This run uses the ASAP7 PDK with modified .lib files. The gates' delay, capacitance and power values were changed, so the results differ from those of the original ASAP7. The other PDK files (.lef, .gds, wire RC) are unchanged.

--- config.mk ---
export PLATFORM = asap7
export DESIGN_NAME = pio_cmd_ctrl
export DESIGN_NICKNAME = d
export VERILOG_FILES = /design/src/rtl/pio_cmd_ctrl.sv
export SDC_FILE = /design/constraint.sdc
export NUM_CORES = 1
export LEC_CHECK = 0
export BUFFER_PORTS_ARGS = -buffer_cell BUFx4_ASAP7_75t_R
export CAP_MARGIN = 20
export CORE_ASPECT_RATIO = 1.5
export CORE_MARGIN = 1.2
export CORE_UTILIZATION = 45
export CORNER = WC
export DETAILED_ROUTE_END_ITERATION = 10
export PLACE_DENSITY_LB_ADDON = 0.05
export SETUP_SLACK_MARGIN = 50.0
export SLEW_MARGIN = 10
export SYNTH_ARGS = -nofsm -noshare
export SYNTH_HDL_FRONTEND = slang
export SYNTH_SLANG_ARGS = --single-unit
export WC_NLDM_LIB_FILES = /design/modified/asap7sc7p5t_AO_RVT_SS_nldm_211120.lib /design/modified/asap7sc7p5t_INVBUF_RVT_SS_nldm_220122.lib /design/modified/asap7sc7p5t_OA_RVT_SS_nldm_211120.lib /design/modified/asap7sc7p5t_SIMPLE_RVT_SS_nldm_211120.lib /design/modified/asap7sc7p5t_SEQ_RVT_SS_nldm_220123.lib
--- constraint.sdc ---
# times in ps, capacitances in fF
create_clock -name clk_clk -period 1035 [get_ports clk_clk]
set_input_delay 207 -clock clk_clk [delete_from_list [all_inputs] [get_ports clk_clk]]
set_output_delay 207 -clock clk_clk [all_outputs]
set_load 5 [all_outputs]
--- src/rtl/pio_cmd_ctrl.sv ---
// HPS PIO command controller: four-phase req/ack handshake driving pixel memory and the edge engine.
// Optional PIO_CMD_SYNC_EN: double-flop synchronizer on cmd_i (adds 2 cycles to accept and release).
module pio_cmd_ctrl #(
   parameter int unsigned ADDR_W = 18
) (
   input  logic              clk_clk,
   input  logic              reset,
   input  logic [31:0]       cmd_i,
   output logic [31:0]       sts_o,
   output logic [ADDR_W-1:0] mem_addr,
   output logic [7:0]        mem_wdata,
   output logic              mem_we,
   output logic              mem_re,
   input  logic [7:0]        mem_rdata,
   output logic              eng_start,
   input  logic              eng_done
);

   localparam int unsigned OP_W    = 3;
   localparam int unsigned DATA_W  = 8;
   localparam int unsigned PAD_W   = 18;
   localparam logic [OP_W-1:0] OP_NOP    = 3'd0;
   localparam logic [OP_W-1:0] OP_WRITE  = 3'd1;
   localparam logic [OP_W-1:0] OP_READ   = 3'd2;
   localparam logic [OP_W-1:0] OP_START  = 3'd3;
   localparam logic [OP_W-1:0] OP_STATUS = 3'd4;

   typedef enum logic [2:0] {IDLE, EXEC, RD_WAIT, ACK, REL} state_t;

   logic [31:0] cmd;

`ifdef PIO_CMD_SYNC_EN
   logic [31:0] cmd_meta;
   logic [31:0] cmd_sync;

   always_ff @(posedge clk_clk) begin
      if (reset) begin
         cmd_meta <= '0;
         cmd_sync <= '0;
      end else begin
         cmd_meta <= cmd_i;
         cmd_sync <= cmd_meta;
      end
   end

   assign cmd = cmd_sync;
`else
   assign cmd = cmd_i;
`endif

   logic              req;
   logic [OP_W-1:0]   op_in;
   logic [ADDR_W-1:0] addr_in;
   logic [DATA_W-1:0] wdata_in;
   logic              unused_addr_hi;

   assign req      = cmd[31];
   assign op_in    = cmd[30:28];
   assign addr_in  = cmd[8 +: ADDR_W];
   assign wdata_in = cmd[7:0];
   // address bits above ADDR_W are ignored by design
   assign unused_addr_hi = ^(cmd[27:8] >> ADDR_W);

   state_t            state, state_d;
   logic [OP_W-1:0]   op_q, op_d;
   logic [OP_W-1:0]   last_op, last_op_d;
   logic              ack, ack_d;
   logic              err, err_d;
   logic              busy, busy_d;
   logic [DATA_W-1:0] rdata, rdata_d;
   logic [ADDR_W-1:0] addr_d;
   logic [DATA_W-1:0] wdata_d;
   logic              we_d, re_d, start_d;

   always_ff @(posedge clk_clk) begin
      if (reset) begin
         state     <= IDLE;
         op_q      <= '0;
         last_op   <= '0;
         ack       <= 1'b0;
         err       <= 1'b0;
         busy      <= 1'b0;
         rdata     <= '0;
         mem_addr  <= '0;
         mem_wdata <= '0;
         mem_we    <= 1'b0;
         mem_re    <= 1'b0;
         eng_start <= 1'b0;
      end else begin
         state     <= state_d;
         op_q      <= op_d;
         last_op   <= last_op_d;
         ack       <= ack_d;
         err       <= err_d;
         busy      <= busy_d;
         rdata     <= rdata_d;
         mem_addr  <= addr_d;
         mem_wdata <= wdata_d;
         mem_we    <= we_d;
         mem_re    <= re_d;
         eng_start <= start_d;
      end
   end

   // Strobes are registered on the accepting edge so they are high exactly during EXEC.
   always_comb begin
      state_d   = state;
      op_d      = op_q;
      last_op_d = last_op;
      ack_d     = ack;
      err_d     = err;
      busy_d    = busy & ~eng_done;
      rdata_d   = rdata;
      addr_d    = mem_addr;
      wdata_d   = mem_wdata;
      we_d      = 1'b0;
      re_d      = 1'b0;
      start_d   = 1'b0;

      case (state)
         IDLE: begin
            if (req) begin
               state_d = EXEC;
               op_d    = op_in;
               addr_d  = addr_in;
               wdata_d = wdata_in;
               err_d   = 1'b0;
               case (op_in)
                  OP_WRITE: we_d = 1'b1;
                  OP_READ:  re_d = 1'b1;
                  OP_START: begin
                     // a coincident eng_done frees the engine for this START
                     if (busy & ~eng_done) begin
                        err_d = 1'b1;
                     end else begin
                        start_d = 1'b1;
                        busy_d  = 1'b1;
                     end
                  end
                  OP_NOP, OP_STATUS: ;
                  default: err_d = 1'b1;
               endcase
            end
         end
         EXEC:    state_d = (op_q == OP_READ) ? RD_WAIT : ACK;
         RD_WAIT: begin
            rdata_d = mem_rdata;
            state_d = ACK;
         end
         ACK: begin
            ack_d     = 1'b1;
            last_op_d = op_q;
            state_d   = REL;
         end
         REL: begin
            if (!req) begin
               ack_d   = 1'b0;
               state_d = IDLE;
            end
         end
         default: state_d = IDLE;
      endcase
   end

   assign sts_o = {ack, err, busy, last_op, PAD_W'(0), rdata};

endmodule

--- asap7_excerpts/config.mk ---
# Excerpt of asap7/config.mk
# The design's config.mk overrides what is set with ?=.
export DONT_USE_CELLS          = *x1p*_ASAP7* *xp*_ASAP7*
export DONT_USE_CELLS          += SDF* ICG*
export MIN_ROUTING_LAYER       ?= M2
export MIN_CLK_ROUTING_LAYER   ?= M4
export MAX_ROUTING_LAYER       ?= M7
--- asap7_excerpts/tech.lef ---
# Excerpt of asap7/lef/asap7_tech_1x_201209.lef
LAYER M1
  TYPE ROUTING ;
  DIRECTION VERTICAL ;
  PITCH 0.036 ;
  WIDTH 0.018 ;
END M1
LAYER M2
  TYPE ROUTING ;
  DIRECTION HORIZONTAL ;
  WIDTH 0.018 ;
  PITCH 0.045 0.036 ;
END M2
LAYER M3
  TYPE ROUTING ;
  DIRECTION VERTICAL ;
  PITCH 0.036 ;
  WIDTH 0.018 ;
END M3
LAYER M4
  TYPE ROUTING ;
  DIRECTION HORIZONTAL ;
  PITCH 0.048 ;
  WIDTH 0.024 ;
END M4
LAYER M5
  TYPE ROUTING ;
  DIRECTION VERTICAL ;
  PITCH 0.048 ;
  WIDTH 0.024 ;
END M5
LAYER M6
  TYPE ROUTING ;
  DIRECTION HORIZONTAL ;
  PITCH 0.064 ;
  WIDTH 0.032 ;
END M6
LAYER M7
  TYPE ROUTING ;
  DIRECTION VERTICAL ;
  PITCH 0.064 ;
  WIDTH 0.032 ;
  TYPE ROUTING ;
  DIRECTION VERTICAL ;
END M7
# Excerpt of asap7/lef/asap7sc7p5t_28_R_1x_220121a.lef
SITE asap7sc7p5t
  CLASS CORE ;
  SIZE 0.054 BY 0.270 ;
END asap7sc7p5t
--- asap7_excerpts/setRC.tcl ---
# Excerpt of asap7/setRC.tcl
# Resistance in kohm and capacitance in fF, per um of wire. Final timing uses extracted values instead.
set_layer_rc -layer M2 -resistance 4.62311E-02 -capacitance 1.84542E-01
set_layer_rc -layer M3 -resistance 3.63251E-02 -capacitance 1.53955E-01
set_layer_rc -layer M4 -resistance 2.03083E-02 -capacitance 1.89434E-01
set_layer_rc -layer M5 -resistance 1.93005E-02 -capacitance 1.71593E-01
set_layer_rc -layer M6 -resistance 1.18619E-02 -capacitance 1.76146E-01
set_layer_rc -layer M7 -resistance 1.25311E-02 -capacitance 1.47030E-01
set_wire_rc -signal -resistance 3.23151E-02 -capacitance 1.73323E-01
set_wire_rc -clock -resistance 5.13971E-02 -capacitance 1.44549E-01
--- asap7_excerpts/modified/cells.lib ---
/* modified .lib (not the original values) */
/* Excerpt of the modified library that the flow read. It holds, for a selection of cell families,
   the type with the most total area after synthesis of the first run. Some cells of the worst setup
   path after layout of the first run are included. Delay tables are given for some arcs of that
   path, cut to the rows and columns near its slews and loads. Further tables are examples, with
   their first few index points only. All files have the units and conditions of the first. Other
   cells, attributes and tables are omitted. */
/* /design/modified/asap7sc7p5t_AO_RVT_SS_nldm_211120.lib (modified) */
library (asap7sc7p5t_AO_RVT_SS_nldm_211120) {
  delay_model : table_lookup;
  capacitive_load_unit (1,ff);
  leakage_power_unit : "1pW";
  time_unit : "1ps";
  voltage_unit : "1V";
  input_threshold_pct_fall : 50;
  input_threshold_pct_rise : 50;
  nom_voltage : 0.63;
  output_threshold_pct_fall : 50;
  output_threshold_pct_rise : 50;
  slew_lower_threshold_pct_fall : 10;
  slew_lower_threshold_pct_rise : 10;
  slew_upper_threshold_pct_fall : 90;
  slew_upper_threshold_pct_rise : 90;
  lu_table_template (delay_template_7x7_x1) {
    variable_1 : input_net_transition;
    variable_2 : total_output_net_capacitance;
  }
  cell (AOI211x1_ASAP7_75t_R) {
    area : 0.17496;
    leakage_power () {
      value : 692.625;
    }
    pin (Y) {
      direction : output;
      function : "(!A1 * !B * !C) + (!A2 * !B * !C)";
      max_capacitance : 46.08;
      timing () {
        related_pin : "A1";
        timing_sense : negative_unate;
        timing_type : combinational;
        cell_rise (delay_template_7x7_x1) {
          index_1 ("5, 10");
          index_2 ("0.72, 1.44, 2.88");
          values ( \
            "18.658, 25.1724, 38.1465", \
            "19.9803, 26.5, 39.4831" \
          );
        }
      }
    }
    pin (A1) {
      direction : input;
      capacitance : 0.654229;
    }
    pin (A2) {
      direction : input;
      capacitance : 0.724861;
    }
    pin (B) {
      direction : input;
      capacitance : 0.7053;
    }
    pin (C) {
      direction : input;
      capacitance : 0.777792;
    }
  }
}
/* /design/modified/asap7sc7p5t_INVBUF_RVT_SS_nldm_220122.lib (modified) */
library (asap7sc7p5t_INVBUF_RVT_SS_nldm_211120) {
  lu_table_template (delay_template_7x7_x1) {
    variable_1 : input_net_transition;
    variable_2 : total_output_net_capacitance;
  }
  power_lut_template (power_template_7x7_x1) {
    variable_1 : input_transition_time;
    variable_2 : total_output_net_capacitance;
  }
  cell (BUFx2_ASAP7_75t_R) {
    area : 0.0729;
    leakage_power () {
      value : 1244.69;
    }
    pin (Y) {
      direction : output;
      function : "A";
      max_capacitance : 92.16;
      internal_power () {
        related_pin : "A";
        rise_power (power_template_7x7_x1) {
          index_1 ("5, 10");
          index_2 ("1.44, 2.88, 5.76");
          values ( \
            "0.183492, 0.191849, 0.19839", \
            "0.180955, 0.189032, 0.195643" \
          );
        }
      }
    }
    pin (A) {
      direction : input;
      capacitance : 0.46598;
    }
  }
  cell (BUFx4_ASAP7_75t_R) {
    area : 0.10206;
    pin (Y) {
      direction : output;
      function : "A";
      max_capacitance : 184.32;
      timing () {
        related_pin : "A";
        timing_sense : positive_unate;
        timing_type : combinational;
        cell_rise (delay_template_7x7_x1) {
          index_1 ("40, 80, 160");
          index_2 ("2.88, 5.76");
          values ( \
            "72.6325, 81.9008", \
            "93.3002, 102.765", \
            "122.204, 132.395" \
          );
        }
      }
    }
    pin (A) {
      direction : input;
      capacitance : 0.470474;
    }
  }
  cell (INVx1_ASAP7_75t_R) {
    area : 0.04374;
    leakage_power () {
      value : 374.794;
    }
    pin (Y) {
      direction : output;
      function : "!A";
      max_capacitance : 46.08;
      timing () {
        related_pin : "A";
        timing_sense : negative_unate;
        timing_type : combinational;
        cell_rise (delay_template_7x7_x1) {
          index_1 ("20, 40");
          index_2 ("0.72, 1.44, 2.88");
          values ( \
            "21.1419, 27.84, 40.7487", \
            "28.0331, 37.2884, 51.2991" \
          );
        }
      }
    }
    pin (A) {
      direction : input;
      capacitance : 0.463013;
    }
  }
}
/* /design/modified/asap7sc7p5t_OA_RVT_SS_nldm_211120.lib (modified) */
library (asap7sc7p5t_OA_RVT_SS_nldm_211120) {
  lu_table_template (delay_template_7x7_x1) {
    variable_1 : input_net_transition;
    variable_2 : total_output_net_capacitance;
  }
  power_lut_template (power_template_7x7_x1) {
    variable_1 : input_transition_time;
    variable_2 : total_output_net_capacitance;
  }
  cell (OA211x2_ASAP7_75t_R) {
    area : 0.11664;
    leakage_power () {
      value : 1279.49;
    }
    pin (Y) {
      direction : output;
      function : "(A1 * B * C) + (A2 * B * C)";
      max_capacitance : 92.16;
      timing () {
        related_pin : "A1";
        timing_sense : positive_unate;
        timing_type : combinational;
        cell_rise (delay_template_7x7_x1) {
          index_1 ("5, 10, 20");
          index_2 ("1.44, 2.88");
          values ( \
            "49.9407, 58.5531", \
            "51.7722, 60.3635", \
            "55.6812, 64.2975" \
          );
        }
      }
      internal_power () {
        related_pin : "C";
        when : "(!A1 * A2 * B)";
        rise_power (power_template_7x7_x1) {
          index_1 ("5, 10");
          index_2 ("1.44, 2.88, 5.76");
          values ( \
            "0.181697, 0.186459, 0.193229", \
            "0.180843, 0.185618, 0.192451" \
          );
        }
      }
    }
    pin (A1) {
      direction : input;
      capacitance : 0.339388;
    }
    pin (A2) {
      direction : input;
      capacitance : 0.361052;
    }
    pin (B) {
      direction : input;
      capacitance : 0.273706;
    }
    pin (C) {
      direction : input;
      capacitance : 0.281367;
    }
  }
}
/* /design/modified/asap7sc7p5t_SIMPLE_RVT_SS_nldm_211120.lib (modified) */
library (asap7sc7p5t_SIMPLE_RVT_SS_nldm_211120) {
  lu_table_template (delay_template_7x7_x1) {
    variable_1 : input_net_transition;
    variable_2 : total_output_net_capacitance;
  }
  cell (AND4x1_ASAP7_75t_R) {
    area : 0.10206;
    leakage_power () {
      value : 940.712;
    }
    pin (Y) {
      direction : output;
      function : "(A * B * C * D)";
      max_capacitance : 46.08;
      timing () {
        related_pin : "A";
        timing_sense : positive_unate;
        timing_type : combinational;
        cell_rise (delay_template_7x7_x1) {
          index_1 ("5, 10, 20");
          index_2 ("0.72, 1.44, 2.88");
          values ( \
            "50.5457, 58.9494, 73.2102", \
            "51.8853, 60.2591, 74.4135", \
            "54.9128, 63.294, 77.468" \
          );
        }
      }
    }
    pin (A) {
      direction : input;
      capacitance : 0.436918;
    }
    pin (B) {
      direction : input;
      capacitance : 0.403643;
    }
    pin (C) {
      direction : input;
      capacitance : 0.400774;
    }
    pin (D) {
      direction : input;
      capacitance : 0.41592;
    }
  }
  cell (NAND2x1_ASAP7_75t_R) {
    area : 0.08748;
    leakage_power () {
      value : 591.542;
    }
    pin (Y) {
      direction : output;
      function : "(!A) + (!B)";
      max_capacitance : 46.08;
      timing () {
        related_pin : "A";
        timing_sense : negative_unate;
        timing_type : combinational;
        cell_rise (delay_template_7x7_x1) {
          index_1 ("5, 10");
          index_2 ("0.72, 1.44");
          values ( \
            "22.1914, 29.228", \
            "24.629, 31.726" \
          );
        }
      }
    }
    pin (A) {
      direction : input;
      capacitance : 0.73067;
    }
    pin (B) {
      direction : input;
      capacitance : 0.730311;
    }
  }
  cell (NOR2x1_ASAP7_75t_R) {
    area : 0.08748;
    leakage_power () {
      value : 1095.55;
    }
    pin (Y) {
      direction : output;
      function : "(!A * !B)";
      max_capacitance : 46.08;
      timing () {
        related_pin : "A";
        timing_sense : negative_unate;
        timing_type : combinational;
        cell_rise (delay_template_7x7_x1) {
          index_1 ("5, 10");
          index_2 ("0.72, 1.44");
          values ( \
            "18.8253, 25.103", \
            "21.0287, 27.3529" \
          );
        }
      }
    }
    pin (A) {
      direction : input;
      capacitance : 0.658143;
    }
    pin (B) {
      direction : input;
      capacitance : 0.668958;
    }
  }
  cell (OR2x2_ASAP7_75t_R) {
    area : 0.08748;
    leakage_power () {
      value : 1181.16;
    }
    pin (Y) {
      direction : output;
      function : "(A) + (B)";
      max_capacitance : 92.16;
      timing () {
        related_pin : "A";
        timing_sense : positive_unate;
        timing_type : combinational;
        cell_rise (delay_template_7x7_x1) {
          index_1 ("5, 10");
          index_2 ("1.44, 2.88");
          values ( \
            "37.6367, 45.2923", \
            "40.3536, 48.002" \
          );
        }
      }
    }
    pin (A) {
      direction : input;
      capacitance : 0.307472;
    }
    pin (B) {
      direction : input;
      capacitance : 0.316434;
    }
  }
  cell (TIELOx1_ASAP7_75t_R) {
    area : 0.04374;
    leakage_power () {
      value : 0.804407;
    }
    pin (L) {
      direction : output;
      function : "0";
    }
  }
}
/* /design/modified/asap7sc7p5t_SEQ_RVT_SS_nldm_220123.lib (modified) */
library (asap7sc7p5t_SEQ_RVT_SS_nldm_220123) {
  lu_table_template (delay_template_7x7) {
    variable_1 : input_net_transition;
    variable_2 : total_output_net_capacitance;
  }
  power_lut_template (passive_power_template_7x1) {
    variable_1 : input_transition_time;
  }
  cell (DFFHQNx1_ASAP7_75t_R) {
    area : 0.2916;
    leakage_power () {
      value : 2266.73;
    }
    pin (QN) {
      direction : output;
      function : "IQN";
      max_capacitance : 46.08;
      timing () {
        related_pin : "CLK";
        timing_sense : non_unate;
        timing_type : rising_edge;
        cell_fall (delay_template_7x7) {
          index_1 ("80, 160, 320");
          index_2 ("0.72, 1.44");
          values ( \
            "118.481, 129.177", \
            "137.673, 148.376", \
            "164.772, 175.422" \
          );
        }
      }
    }
    pin (CLK) {
      direction : input;
      capacitance : 0.379642;
      internal_power () {
        when : "(!D * !QN)";
        fall_power (passive_power_template_7x1) {
          index_1 ("5, 10");
          values ( \
            "0.794292, 0.79059" \
          );
        }
      }
    }
    pin (D) {
      direction : input;
      capacitance : 0.446017;
    }
    ff (IQN,IQNN) {
      clocked_on : "CLK";
      next_state : "!D";
    }
  }
}
# results with the modified .lib
The excerpt's cells in the synthesized netlist of the first run:

Instances and area
* DFFHQNx1: number 49, total area 14.288 sq um
* OA211x2: number 41, total area 4.782 sq um
* BUFx2: number 49, total area 3.572 sq um
* OR2x2: number 27, total area 2.362 sq um
* INVx1: number 53, total area 2.318 sq um
* AND4x1: number 6, total area 0.612 sq um
* AOI211x1: number 3, total area 0.525 sq um
* NAND2x1: number 6, total area 0.525 sq um
* NOR2x1: number 1, total area 0.087 sq um
* TIELOx1: number 1, total area 0.044 sq um
* other types (10): number 53, total area 5.016 sq um
* total: number 289, total area 34.132 sq um

Worst setup path after layout of the first run, arc by arc:

Extracted parasitics: loads include the wires, and delays are computed at the effective capacitance, not at the whole load.

* kind: register -> output
* clock arrival at the launching flip-flop: 131.1 ps

Arcs
* DFFHQNx1: timing arc CLK->QN, transitions rise->fall, input wire delay 0.0 ps, slew at the input 87.4 ps, fanout 1, output load 0.48 fF, cell delay 116.6 ps
* INVx1: timing arc A->Y, transitions fall->rise, input wire delay 0.0 ps, slew at the input 34.6 ps, fanout 3, output load 1.71 fF, cell delay 37.2 ps
* BUFx4: timing arc A->Y, transitions rise->rise, input wire delay 0.2 ps, slew at the input 46.4 ps, fanout 1, output load 5.50 fF, cell delay 84.0 ps

* arrival: 370.1 ps
* data required time: 828.0 ps
* setup slack: 457.9 ps

# results with the modified .lib
==> impl_summary.md, run 1 <==
Drt
The number of nets with antenna violations after detailed routing is 0. After detailed routing, the wire length on M2 is 231 um. After detailed routing, the number of remaining DRC violations is 0. The routed wire length on M4 is 60 um. After detailed routing, the M3 layer carries 276 um of wire. The sum of routed wire length over all layers is 633 um. The count of vias placed by the detailed router is 2211. The number of violations reported at the end of detailed-routing iteration 0 is 39. The average wire length per cell after detail routing is 1.59 um. The pre-antenna-repair detailed-routing pass consisted of 4 iterations. The detail-routed via count per cell is 5.57.

Clocking
The number of buffers inserted for hold repair after clock tree synthesis is 0. Once the clock tree was built, the resizer swapped 0 gates to a different size. The clock reaches the later pin of the worst-skew pair after 132 ps.

TritonCTS built the clock tree. The clock passes through at most 2 buffers. Buffers inserted during clock tree synthesis total 5. The H-tree generated during clock tree synthesis spans 2 levels.

The tree built by TritonCTS fans out to 49 sinks. The count of buffers added by post-CTS timing repair for setup is 0. The clock tree root buffer cell is BUFx2. The clock-pin slew of the registers on the worst-case setup and hold paths is 89 ps.

Synth
Summing the sequential cell areas from Yosys gives 41.9% of the chip area. DFFHQNx1 takes more of the synthesized area than any other cell. The synthesized area divided by synthesized cell count is 0.118 um^2. The async set or reset register ratio after synthesis is 0%. The most instantiated library cell after synthesis is INVx1. By area the synthesized netlist is led by DFFHQNx1 42%, OA211x2 14%, BUFx2 10%. The number of warning messages in the yosys log is 1. Summing every instance area after synthesis gives 34.1 um^2. The most used flip-flop cell after synthesis is DFFHQNx1.

The post-synthesis cell count is 289. The number of library cell types mapped by synthesis is 20. The top-area cell type share of the netlist area is 41.9%. In the synthesized netlist, the cells that appear most often are 53 x INVx1, 49 x BUFx2, 49 x DFFHQNx1, 41 x OA211x2, 27 x OR2x2. The register bit total from synthesis is 49.

Setup path
The type of the worst setup path is flop to primary output. The sort of element at the start of the critical path is a flop. The worst endpoint required time is 828 ps. The highest fanout seen on the critical path is 3. STA classifies the critical path endpoint as a primary output. The endpoint arrival time on the critical path is 370 ps.

Global route
Global routing finished with a remaining overflow of 0. In the global route stage, M3 resource usage came out at 11.4%. Global routing used 3.20% of the available M4 tracks. For this run, the total global-route usage over all layers was measured as 6.42%. After global routing, the most crowded layer is M2. The number of global-route vias before repair is 2174. The first global-routing pass estimated 1000 um of wire. The M2 demand-to-capacity share in global routing is 13.1%. The maximum number of pins on one net before global-route repair is 43.

Floorplanning
The floorplan step set the die height to 13.1 um. The site row count is 38. The initial core utilization is 47.4%.

The die outline area is 124 um^2. The x dimension of the die is 9.51 um. For this design the top-level I/O count stands at 104. The core region is 72.0 um^2.

Status
The flow ran to the end, and the final reports show no timing, DRC or antenna violations.

Placement
During placement, the flow inserted port buffers numbering 83. Timing analysis after detailed placement gives a worst setup slack of 417 ps. The placer's final routability congestion estimate is 0.519. Once detailed placement completed, the half-perimeter wirelength came to 473 um.

STA
On the final layout, the worst clock skew is 10.9 ps. The slew at the pin closest to its max-slew limit is 206 ps. The fmax is 1730 MHz. The worst path needs 577 ps of the cycle, external delays included. The count of final max-slew check failures came to 0. Setup repair after global routing left no endpoint under its margin. Setup violations remaining at the end of the flow were counted as 0. In the post-route analysis, the smallest setup slack over all paths is 458 ps. For the final routed database, the setup TNS stands at 0 ps.

The worst path uses 55.8% of the clock period. The number of hold-slack violations in the final timing report is 0. Measured against its own limit, the worst slew margin works out to 35.6%.

Power
The worst-case IR drop observed on VDD is 0.807 mV. The power density over the cells is 3940 nW/um^2. The reported leakage power is 345 nW.

Job
The total of max-cap violations is 0.

Layout
The post-route netlist has 52.0% of its cells at a drive strength greater than 1. Relative to the synthesized area, the layout overhead comes to 17.3%. The repair_antennas step left the layout with diodes totalling 0.

After the last flow step, the layout net total stands at 363.

Worst hold path
The worst hold path class is input port to flop.
routing by layer:
layer / vias to the layer above / share of wire [%]
M1: 911 / -
M2: 1082 / 36
M3: 149 / 44
M4: 69 / 9.5
M5: 0 / 10
M6: 0 / 0
M7: - / 0
final timing paths:
check             start          to  slack [ps]  cells past startpoint
max reg2reg    state[1]      mem_re         489                      3
min               reset    state[2]          92                      2
min reg2reg  last_op[0]  last_op[0]         100                      1
max                 ack   sts_o[31]         458                      2
power by group:
group,switching [W],internal (W),total [W]
clock,0.0000119,0.00000577,0.0000176
sequential,0.00000195,0.0000924,0.0000945
combinational,0.0000193,0.0000261,0.0000456
final cells by class:
cell class / count / area [um^2]
fill: 411 / 32.0
sequential: 49 / 14.3
multi-input combinational: 109 / 11.3
timing repair buffer: 84 / 8.56
inverter: 53 / 2.33
tap: 76 / 2.22
tie: 18 / 0.787
clock buffer: 5 / 0.365
clock inverter: 3 / 0.131
per-stage QoR:
step | instance area [um^2] | util, % | hold WS, ps | total power (W) | std cells
3_5_place_dp | 39.5 | 54.9 | 102 | 0.000144 | 389
3_3_place_gp | 39.5 | 54.9 | 101 | 0.000143 | 389
6_report | 40.0 | 55.6 | 92.3 | 0.000158 | 397
4_1_cts | 40.0 | 55.6 | 84.9 | 0.000159 | 397
5_1_grt | 40.0 | 55.6 | 76.0 | 0.000162 | 397
2_1_floorplan | 34.9 | - | 95.2 | 0.000137 | 306
kinds of logic (layout without fill, tap and decap cells):
kind of cell,after synthesis,after routing,share of synthesized area (%)
AOI/OAI and AO/OA,52,52,17.9
buffers and inverters,130,145,24.8
DFF,49,49,41.9
other,1,18,0.128
and+or+nand+nor,57,57,15.3
critical path, cell delays in order (launching register included):
cell and delay [ps]:
DFFHQNx1 117, INVx1 37, BUFx4 84
flip-flops by register name (all words and copies together), names as in the netlist, 3 cells and up:
signal,cells
state,3
rdata,8
op_q,3
mem_addr,18
last_op,3
mem_wdata,8
cells in the final DEF (no fill, tap or decap):
master,n
NAND2x1,6
OA21x2,5
INVx2,1
AOI21x1,1
AND2x2,3
BUFx3,1
AO21x1,2
BUFx2,5
AND4x2,1
OA211x2,41
INVx1,55
OR2x2,27
BUFx4,83
AND3x1,3
AND4x1,6
OR3x1,1
NOR2x1,1
AOI211x1,3
DFFHQNx1,49
TIELOx1,18
OR4x1,9
No activity file was read; power rests on OpenSTA's default activity.
==> inputs of run 2 (changes only) <==
Settings changed: ABC_AREA from default to 1.
Clock period 1035 ps to 580 ps, I/O delays scaled along.
# results with the modified .lib
==> run 2 against run 1 <==
  * Non-clock buffer count is 3 higher
  * Power grew 84%
  * Final area grew 6.6%
  * Wire length is 4.4% lower
  * Register-to-register slack worse by 380 ps
==> impl_summary.md, run 2 <==
Power
The cell-internal power came to 0.000222 W (+79%). The total power after layout came to 0.000290 W (+84%). The share of power burned in registers is 59.3% (-0.6 points).

The power density over the cells is 6810 nW/um^2 (+73%). The reported leakage power is 339 nW (-1.6%). The switching power total is 0.0000677 W (+100%). The power share of the clock group is 13.4% (+2.2 points). The switching share of power is 23.3% (+2.4 points).

The combinational power share is 27.3% (-1.6 points). The worst vdd rail ir drop is 1.57 mV (+95%).

STA
The final-report setup violation count is 0 (unchanged). The worst clock skew on the final layout is 16.2 ps (+5.33 ps). Setup repair after global routing left no endpoint under its margin. The final cycle utilization of the critical path is 85.4%. The time the final worst path needs with I/O delays and setup is 496 ps.

The slew at the pin closest to its max-slew limit was 247 ps (+41.4 ps). The number of hold-slack violations in the final timing report is 0 (unchanged). The fmax is 2020 MHz. The normalized max-slew margin came to 22.7% (-13 points). The count of final max-slew check failures came to 0 (unchanged).

The total negative setup slack is 0 ps (unchanged).

Layout
The combined area of the multi-input logic cells was 11.7 um^2 (+3.1%). The flip-flop count of the largest register, all copies and words added is 18 (unchanged). The layout cell share with drive strength beyond 1 is 27.6% (-24 points). The non-filler instance count after layout came to 438 (+10%). The count of inserted antenna diode cells is 0 (unchanged). In the layout the commonest cells are 89 x INVx1, 82 x BUFx4, 49 x DFFHQNx1. In the final layout, the registers with the most flip-flops are mem_addr: 18 flops, mem_wdata: 8 flops, rdata: 8 flops.

The fill cell instance count of the final layout was 406 (-1.2%). Compared with the post-synthesis result, the final layout area differs by 28.9%. The final core area utilization is 60.1% (+4.6 points). The sequential cell area is 14.3 um^2 (unchanged). The final non-filler cell area is 42.6 um^2 (+6.6%).

The net count of the finished layout is 404 (+11%). The most flop-heavy register is mem_addr. The most common cell after layout, fill and taps aside is INVx1.

Synth
The register bit total from synthesis is 49 (unchanged). The number of library cell types mapped by synthesis is 22 (+10%). The most instantiated library cell after synthesis is INVx1. The number of warning messages in the yosys log is 1 (unchanged). The async set or reset register ratio after synthesis is 0% (unchanged). The cell area after technology mapping is 33.1 um^2 (-3.1%). The share of synthesized area occupied by flip-flops and latches is 43.2% (+1.3 points). In the synthesized netlist the dominant register cell turns out to be DFFHQNx1. After synthesis, the most frequently instantiated cells are 88 x INVx1, 49 x DFFHQNx1, 44 x AOI21x1, 33 x AO21x1, 26 x BUFx2.

The top-area cell type share of the netlist area is 43.2% (+1.3 points). Sorting the synthesized cells by area gives the leading types as DFFHQNx1 43%, AOI21x1 16%, INVx1 12%. The post-synthesis cell count is 284 (-1.7%). The synthesized area divided by synthesized cell count was 0.116 um^2 (-1.4%). The synthesized design spends more area on one cell type than any other, namely DFFHQNx1.

Drt
The sum of routed wire length over all layers is 605 um (-4.4%). The count of vias placed by the detailed router is 2267 (+2.5%). The detail-routed via count per cell came to 5.18 (-7.1%). The number of violations reported at the end of detailed-routing iteration 0 is 20 (-49%).

The number of nets with antenna violations after detailed routing is 0 (unchanged). The average wire length per cell after detail routing is 1.38 um (-13%). The detailed-route DRC error count is 0 (unchanged).

The number of iterations in the first detailed-routing pass is 2 (-2).

Placement
The instance count after placement with tap cells included is 428 (+10%). The placer's final routability congestion estimate came to 0.511 (-1.7%). The total placed instance area is 41.7 um^2 (+5.6%). The estimated wirelength of the detail-placed design is 475 um (+0.44%). The count of input and output buffers is 83 (unchanged).

Setup path
The slowest library cell on the worst path is DFFHQNx1. The buffering stage count on the worst path with inverters included is 2 (unchanged). The highest fanout seen on the critical path is 2 (-1). STA classifies the critical path startpoint as a flop. Traced cell by cell, the critical path runs through INVx1 > BUFx4. The worst endpoint required time is 464 ps (-364 ps). On the critical path the largest part of the delay comes from flip-flops. The delay contributed by the slowest stage of the critical path was 136 ps (+20 ps). The worst setup path is captured at a primary output. The setup path with the least slack is of type flop to primary output. The endpoint arrival time on the critical path came to 380 ps (+9 ps).

Clocking
The total number of clock tree sinks came to 49 (unchanged). The source-to-sink clock delay at the later pin of the worst-skew pair was 138 ps (+5 ps). The deepest clock path buffer count was 2 (unchanged). The number of buffers added by the clock tree synthesis step was 5 (unchanged).

The tree is rooted in a BUFx2. The H-tree level count is 2 (unchanged). The TritonCTS clock tree is built. The clock-pin slew of the registers on the worst-case setup and hold paths is 99 ps (+10 ps).

Floorplanning
The site row count is 38 (unchanged). The x dimension of the die came to 9.40 um (-1.2%). The die outline area is 121 um^2 (-2.4%). The number of top-level pins is 104 (unchanged). The height of the die was 12.9 um (-1.3%).

The area of the core is 70.9 um^2 (-1.5%). The initial core utilization came to 46.6% (-0.74 points).

Global route
The global route total overflow is 0 (unchanged). The number of global-route vias before repair was 2308 (+6.2%). The total routing usage reported by global routing is 6.36% (-0.060 points).

The global-route wire length before repair came to 974 um (-3.0%). The maximum number of pins on one net before global-route repair is 39 (-9.3%).

Status
The run finished with clean final reports.

Worst hold path
The min-delay analysis places its worst path in the category input port to flop.

Job
The total of max-cap violations was 0 (unchanged).
-- run 2: cell count changes after synthesis, sizes merged, moves of 4 or more --
cell,before,now
OAI21,0,8
AND4,7,2
AOI21,1,44
OA21,5,1
OR4,9,0
NOR2,1,9
INV,53,91
BUF,77,34
OR2,27,0
OA211,41,0
AO21,2,33
-- run 2: final timing paths --
path                            cells past startpoint  slack, ps           end          from
worst max-delay path                                2         84     sts_o[28]    last_op[2]
worst max register to register                      5        112  mem_addr[11]      state[0]
worst min-delay path                                3         18      rdata[6]  mem_rdata[6]
worst min register to register                      1         89  mem_wdata[6]  mem_wdata[6]
-- run 2: worst register-to-register path, stage by stage (launching register included) --
cell and delay (ps):
DFFHQNx1 154, NAND2x2 68, NOR3x2 71, BUFx3 84, AO21x1 41, AOI21x1 17
-- run 2: cells by family (layout without fill, tap and decap cells) --
kind of cell           Yosys count  after routing  synth area share, %
AOI/OAI and AO/OA               89             89                 29.0
and+or+nand+nor                 20             20                 6.39
other                            1             18                0.132
buffers and inverters          125            186                 21.3
DFF                             49             49                 43.2
-- run 2: power by group through the flow --
stage	clock [W]	combinational [W]	sequential (W)
floorplan	0	0.0000574	0.000177
global placement	0	0.0000786	0.000178
detailed placement	0	0.0000790	0.000178
CTS	0.0000398	0.0000791	0.000172
global route	0.0000423	0.0000833	0.000173
finish	0.0000388	0.0000794	0.000172
-- run 2: cell type report --
class	instances	share of cell area (%)
Multi-Input combinational cell	109	27.4
Clock inverter	2	0.274
Sequential cell	49	33.5
Timing Repair Buffer	87	21.0
Tap cell	76	5.20
Clock buffer	6	1.26
Inverter	91	9.50
Tie cell	18	1.85
-- run 2: metrics by stage --
step | hold WS [ps] | worst slack, ps
5_1_grt | 2.05 | 57.9
4_1_cts | 11.9 | 68.9
2_1_floorplan | 89.3 | 168
3_3_place_gp | 91.3 | 70.2
6_report | 17.8 | 84.5
3_5_place_dp | 92.0 | 67.4
-- run 2: repair_timing --
action | 4_1_cts | 5_1_grt
hold buffers | 0 | 0
setup buffers | 0 | 2
setup endpoints to repair | 0 | 13
gates resized for setup | 0 | 1
-- run 2: layer usage --
layer	track usage (%)	share of wire (%)	routed length (um)	vias to the layer above
M1	-	-	-	962
M2	11.6	35	210	1109
M5	4.52	11	65	0
M6	0	0	0	0
M4	3.64	10	61	63
M3	11.8	44	267	133
M7	0	0	0	-
==> inputs of run 3 (changes only) <==
Settings changed: REMOVE_ABC_BUFFERS from default to 1.
# results with the modified .lib
==> run 3 against run 2 <==
  * Global-route usage about the same
  * Maximum frequency rose by 0.21%
  * Combinational power decreased by 2%
  * Sequential cell count did not move
  * Clock power shrank 6.7%
  * Setup slack gained 1.1 ps
==> impl_summary.md, run 3 (synthesis results as in run 2) <==
Drt
The number of nets with antenna violations after detailed routing is 0 (unchanged). The count of vias placed by the detailed router is 2235 (-1.4%). The number of violations reported at the end of detailed-routing iteration 0 was 12 (-40%). The detailed-route DRC error count is 0 (unchanged).

The number of iterations in the first detailed-routing pass is 2 (unchanged). The sum of routed wire length over all layers was 604 um (-0.17%). The detail-routed via count per cell is 5.13 (-0.96%).

The average wire length per cell after detail routing is 1.39 um (+0.29%).

STA
Setup repair after global routing left no endpoint under its margin. The slew at the pin closest to its max-slew limit is 254 ps (+6.36 ps). The final cycle utilization of the critical path was 85.3% (-0.18 points).

The time the final worst path needs with I/O delays and setup is 494 ps (-1.06 ps). The normalized max-slew margin is 20.7% (-2.0 points). The worst clock skew on the final layout is 12.9 ps (-3.33 ps).

The fmax is 2020 MHz (+0.21%). The number of hold-slack violations in the final timing report was 0 (unchanged). The count of final max-slew check failures was 0 (unchanged). The total negative setup slack is 0 ps (unchanged).

The final-report setup violation count is 0 (unchanged).

Power
The switching power total is 0.0000663 W (-2.1%). The share of power burned in registers is 60.1% (+0.8 points). The cell-internal power is 0.000220 W (-1.1%).

The reported leakage power is 335 nW (-1.3%). The combinational power share is 27.3% (about the same). The power share of the clock group is 12.6% (-0.8 points). The worst vdd rail ir drop is 1.63 mV (+3.3%).

The switching share of power was 23.1% (-0.19 points). The power density over the cells was 6750 nW/um^2 (-0.97%).

Setup path
The critical path goes through INVx1 > BUFx4. STA classifies the critical path endpoint as a primary output. The delay contributed by the slowest stage of the critical path is 127 ps (-9 ps). The sort of element at the start of the critical path is a flop. The depth of the most critical reg-to-reg path is 5 (unchanged). The highest fanout seen on the critical path is 2 (unchanged). The endpoint arrival time on the critical path was 378 ps (about the same). The slowest stage of the critical path belongs to the cell DFFHQNx1. The worst endpoint required time was 464 ps (about the same).

The cell family contributing the most delay on the critical path is flip-flops. The cell count along the critical path is 2 (unchanged). The buffering stage count on the worst path with inverters included is 2 (unchanged). The worst setup path is of the flop to primary output kind.

Layout
The count of inserted antenna diode cells came to 0 (unchanged). The library cell used most frequently in the layout, excluding fill and tap cells, is INVx1. Compared with the post-synthesis result, the final layout area differs by 28.4%. The layout cell share with drive strength beyond 1 is 26.9% (-0.68 points).

The net count of the finished layout is 403 (-0.25%). Ranked by flip-flop count, first place goes to mem_addr. The flip-flop count of the largest register, all copies and words added is 18 (unchanged).

The non-filler instance count after layout is 436 (-0.46%). In the final layout, the registers with the most flip-flops are mem_addr: 18 flops, mem_wdata: 8 flops, rdata: 8 flops. In the layout the commonest cells are 89 x INVx1, 83 x BUFx4, 49 x DFFHQNx1.

Status
The flow ran to the end, and the final reports show no timing, DRC or antenna violations.

Placement
The placer's final routability congestion estimate is 0.506 (-0.82%). The estimated wirelength of the detail-placed design is 477 um (+0.40%). The count of input and output buffers is 83 (unchanged). The instance count after placement with tap cells included came to 428 (unchanged).

Clocking
The source-to-sink clock delay at the later pin of the worst-skew pair is 134 ps (-4 ps). The TritonCTS clock tree is built. The total number of clock tree sinks is 49 (unchanged). The number of buffers inserted for hold repair after clock tree synthesis is 0 (unchanged).

The H-tree level count is 2 (unchanged). The clock tree root buffer cell is BUFx2. The number of buffers added by the clock tree synthesis step is 5 (unchanged). The deepest clock path buffer count is 2 (unchanged). The clock-pin slew of the registers on the worst-case setup and hold paths is 90 ps (-9 ps).

Floorplanning
The height of the die is 12.9 um (unchanged). The area of the core was 70.9 um^2 (unchanged). The site row count was 38 (unchanged). The die outline area was 121 um^2 (unchanged). The number of top-level pins came to 104 (unchanged).

The x dimension of the die is 9.40 um (unchanged). The initial core utilization is 46.6% (unchanged).

Global route
The maximum number of pins on one net before global-route repair is 30 (-23%). The global-route wire length before repair is 987 um (+1.3%). The total routing usage reported by global routing was 6.39% (+0.023 points).

The number of global-route vias before repair was 2323 (+0.65%). The global route total overflow came to 0 (unchanged).

Job
The total of max-cap violations is 0 (unchanged).

Worst hold path
The worst hold path stage count is 3 (unchanged). The worst hold path class is input port to flop.
run 3: path summary, 6_finish.rpt:
check                from            to  slack, ps
max reg2reg      state[0]  mem_wdata[1]         88
min          mem_rdata[1]      rdata[1]         22
max                  busy     sts_o[29]         86
min reg2reg  mem_wdata[5]  mem_wdata[5]         89
run 3: metal layers:
| metal | routed length (um) | vias to the layer above | GRT usage [%] |
|---|---|---|---|
| M5 | 53 | 2 | 3.80 |
| M3 | 269 | 119 | 11.9 |
| M6 | 0 | 0 | 0 |
| M1 | - | 962 | - |
| M2 | 216 | 1094 | 11.8 |
| M7 | 0 | - | 0 |
| M4 | 64 | 58 | 4.21 |
run 3: metrics by stage:
step	hold slack [ps]	worst slack (ps)	power, W	utilization [%]	instance area [um^2]
floorplan	89.3	130	0.000225	-	30.8
global placement	91.6	62.8	0.000256	58.9	41.7
detailed placement	92.1	60.0	0.000256	58.9	41.7
CTS	17.8	64.3	0.000288	59.7	42.3
global route	6.84	58.2	0.000295	59.9	42.5
finish	21.8	85.5	0.000287	59.9	42.5
run 3: power by group through the flow:
stage	Sequential [W]	Combinational, W	Clock [W]
2_1_floorplan	0.000177	0.0000478	0
3_3_place_gp	0.000178	0.0000781	0
3_5_place_dp	0.000178	0.0000785	0
4_1_cts	0.000172	0.0000786	0.0000372
5_1_grt	0.000173	0.0000822	0.0000399
6_report	0.000172	0.0000782	0.0000362
run 3: worst register-to-register path, delay by kind of cell (launching register included):
kind / cells / stage delay, ps
DFF: 1 / 153
AOI/OAI and AO/OA: 2 / 57
and+or+nand+nor: 2 / 166
buffers and inverters: 1 / 88
run 3: cell type report:
cell class | count | area [um^2]
fillers | 400 | 28.4
inverters | 91 | 4.05
repair buffers | 85 | 8.70
well taps | 76 | 2.22
clock buffers | 6 | 0.539
multi-input cells | 110 | 11.9
tie cells | 18 | 0.787
flip-flops and latches | 49 | 14.3
clock inverters | 1 | 0.0437
run 3: what timing repair did:
action,4_1_cts,5_1_grt
gates resized for setup,0,0
setup buffers,0,0
setup endpoints to repair,0,24
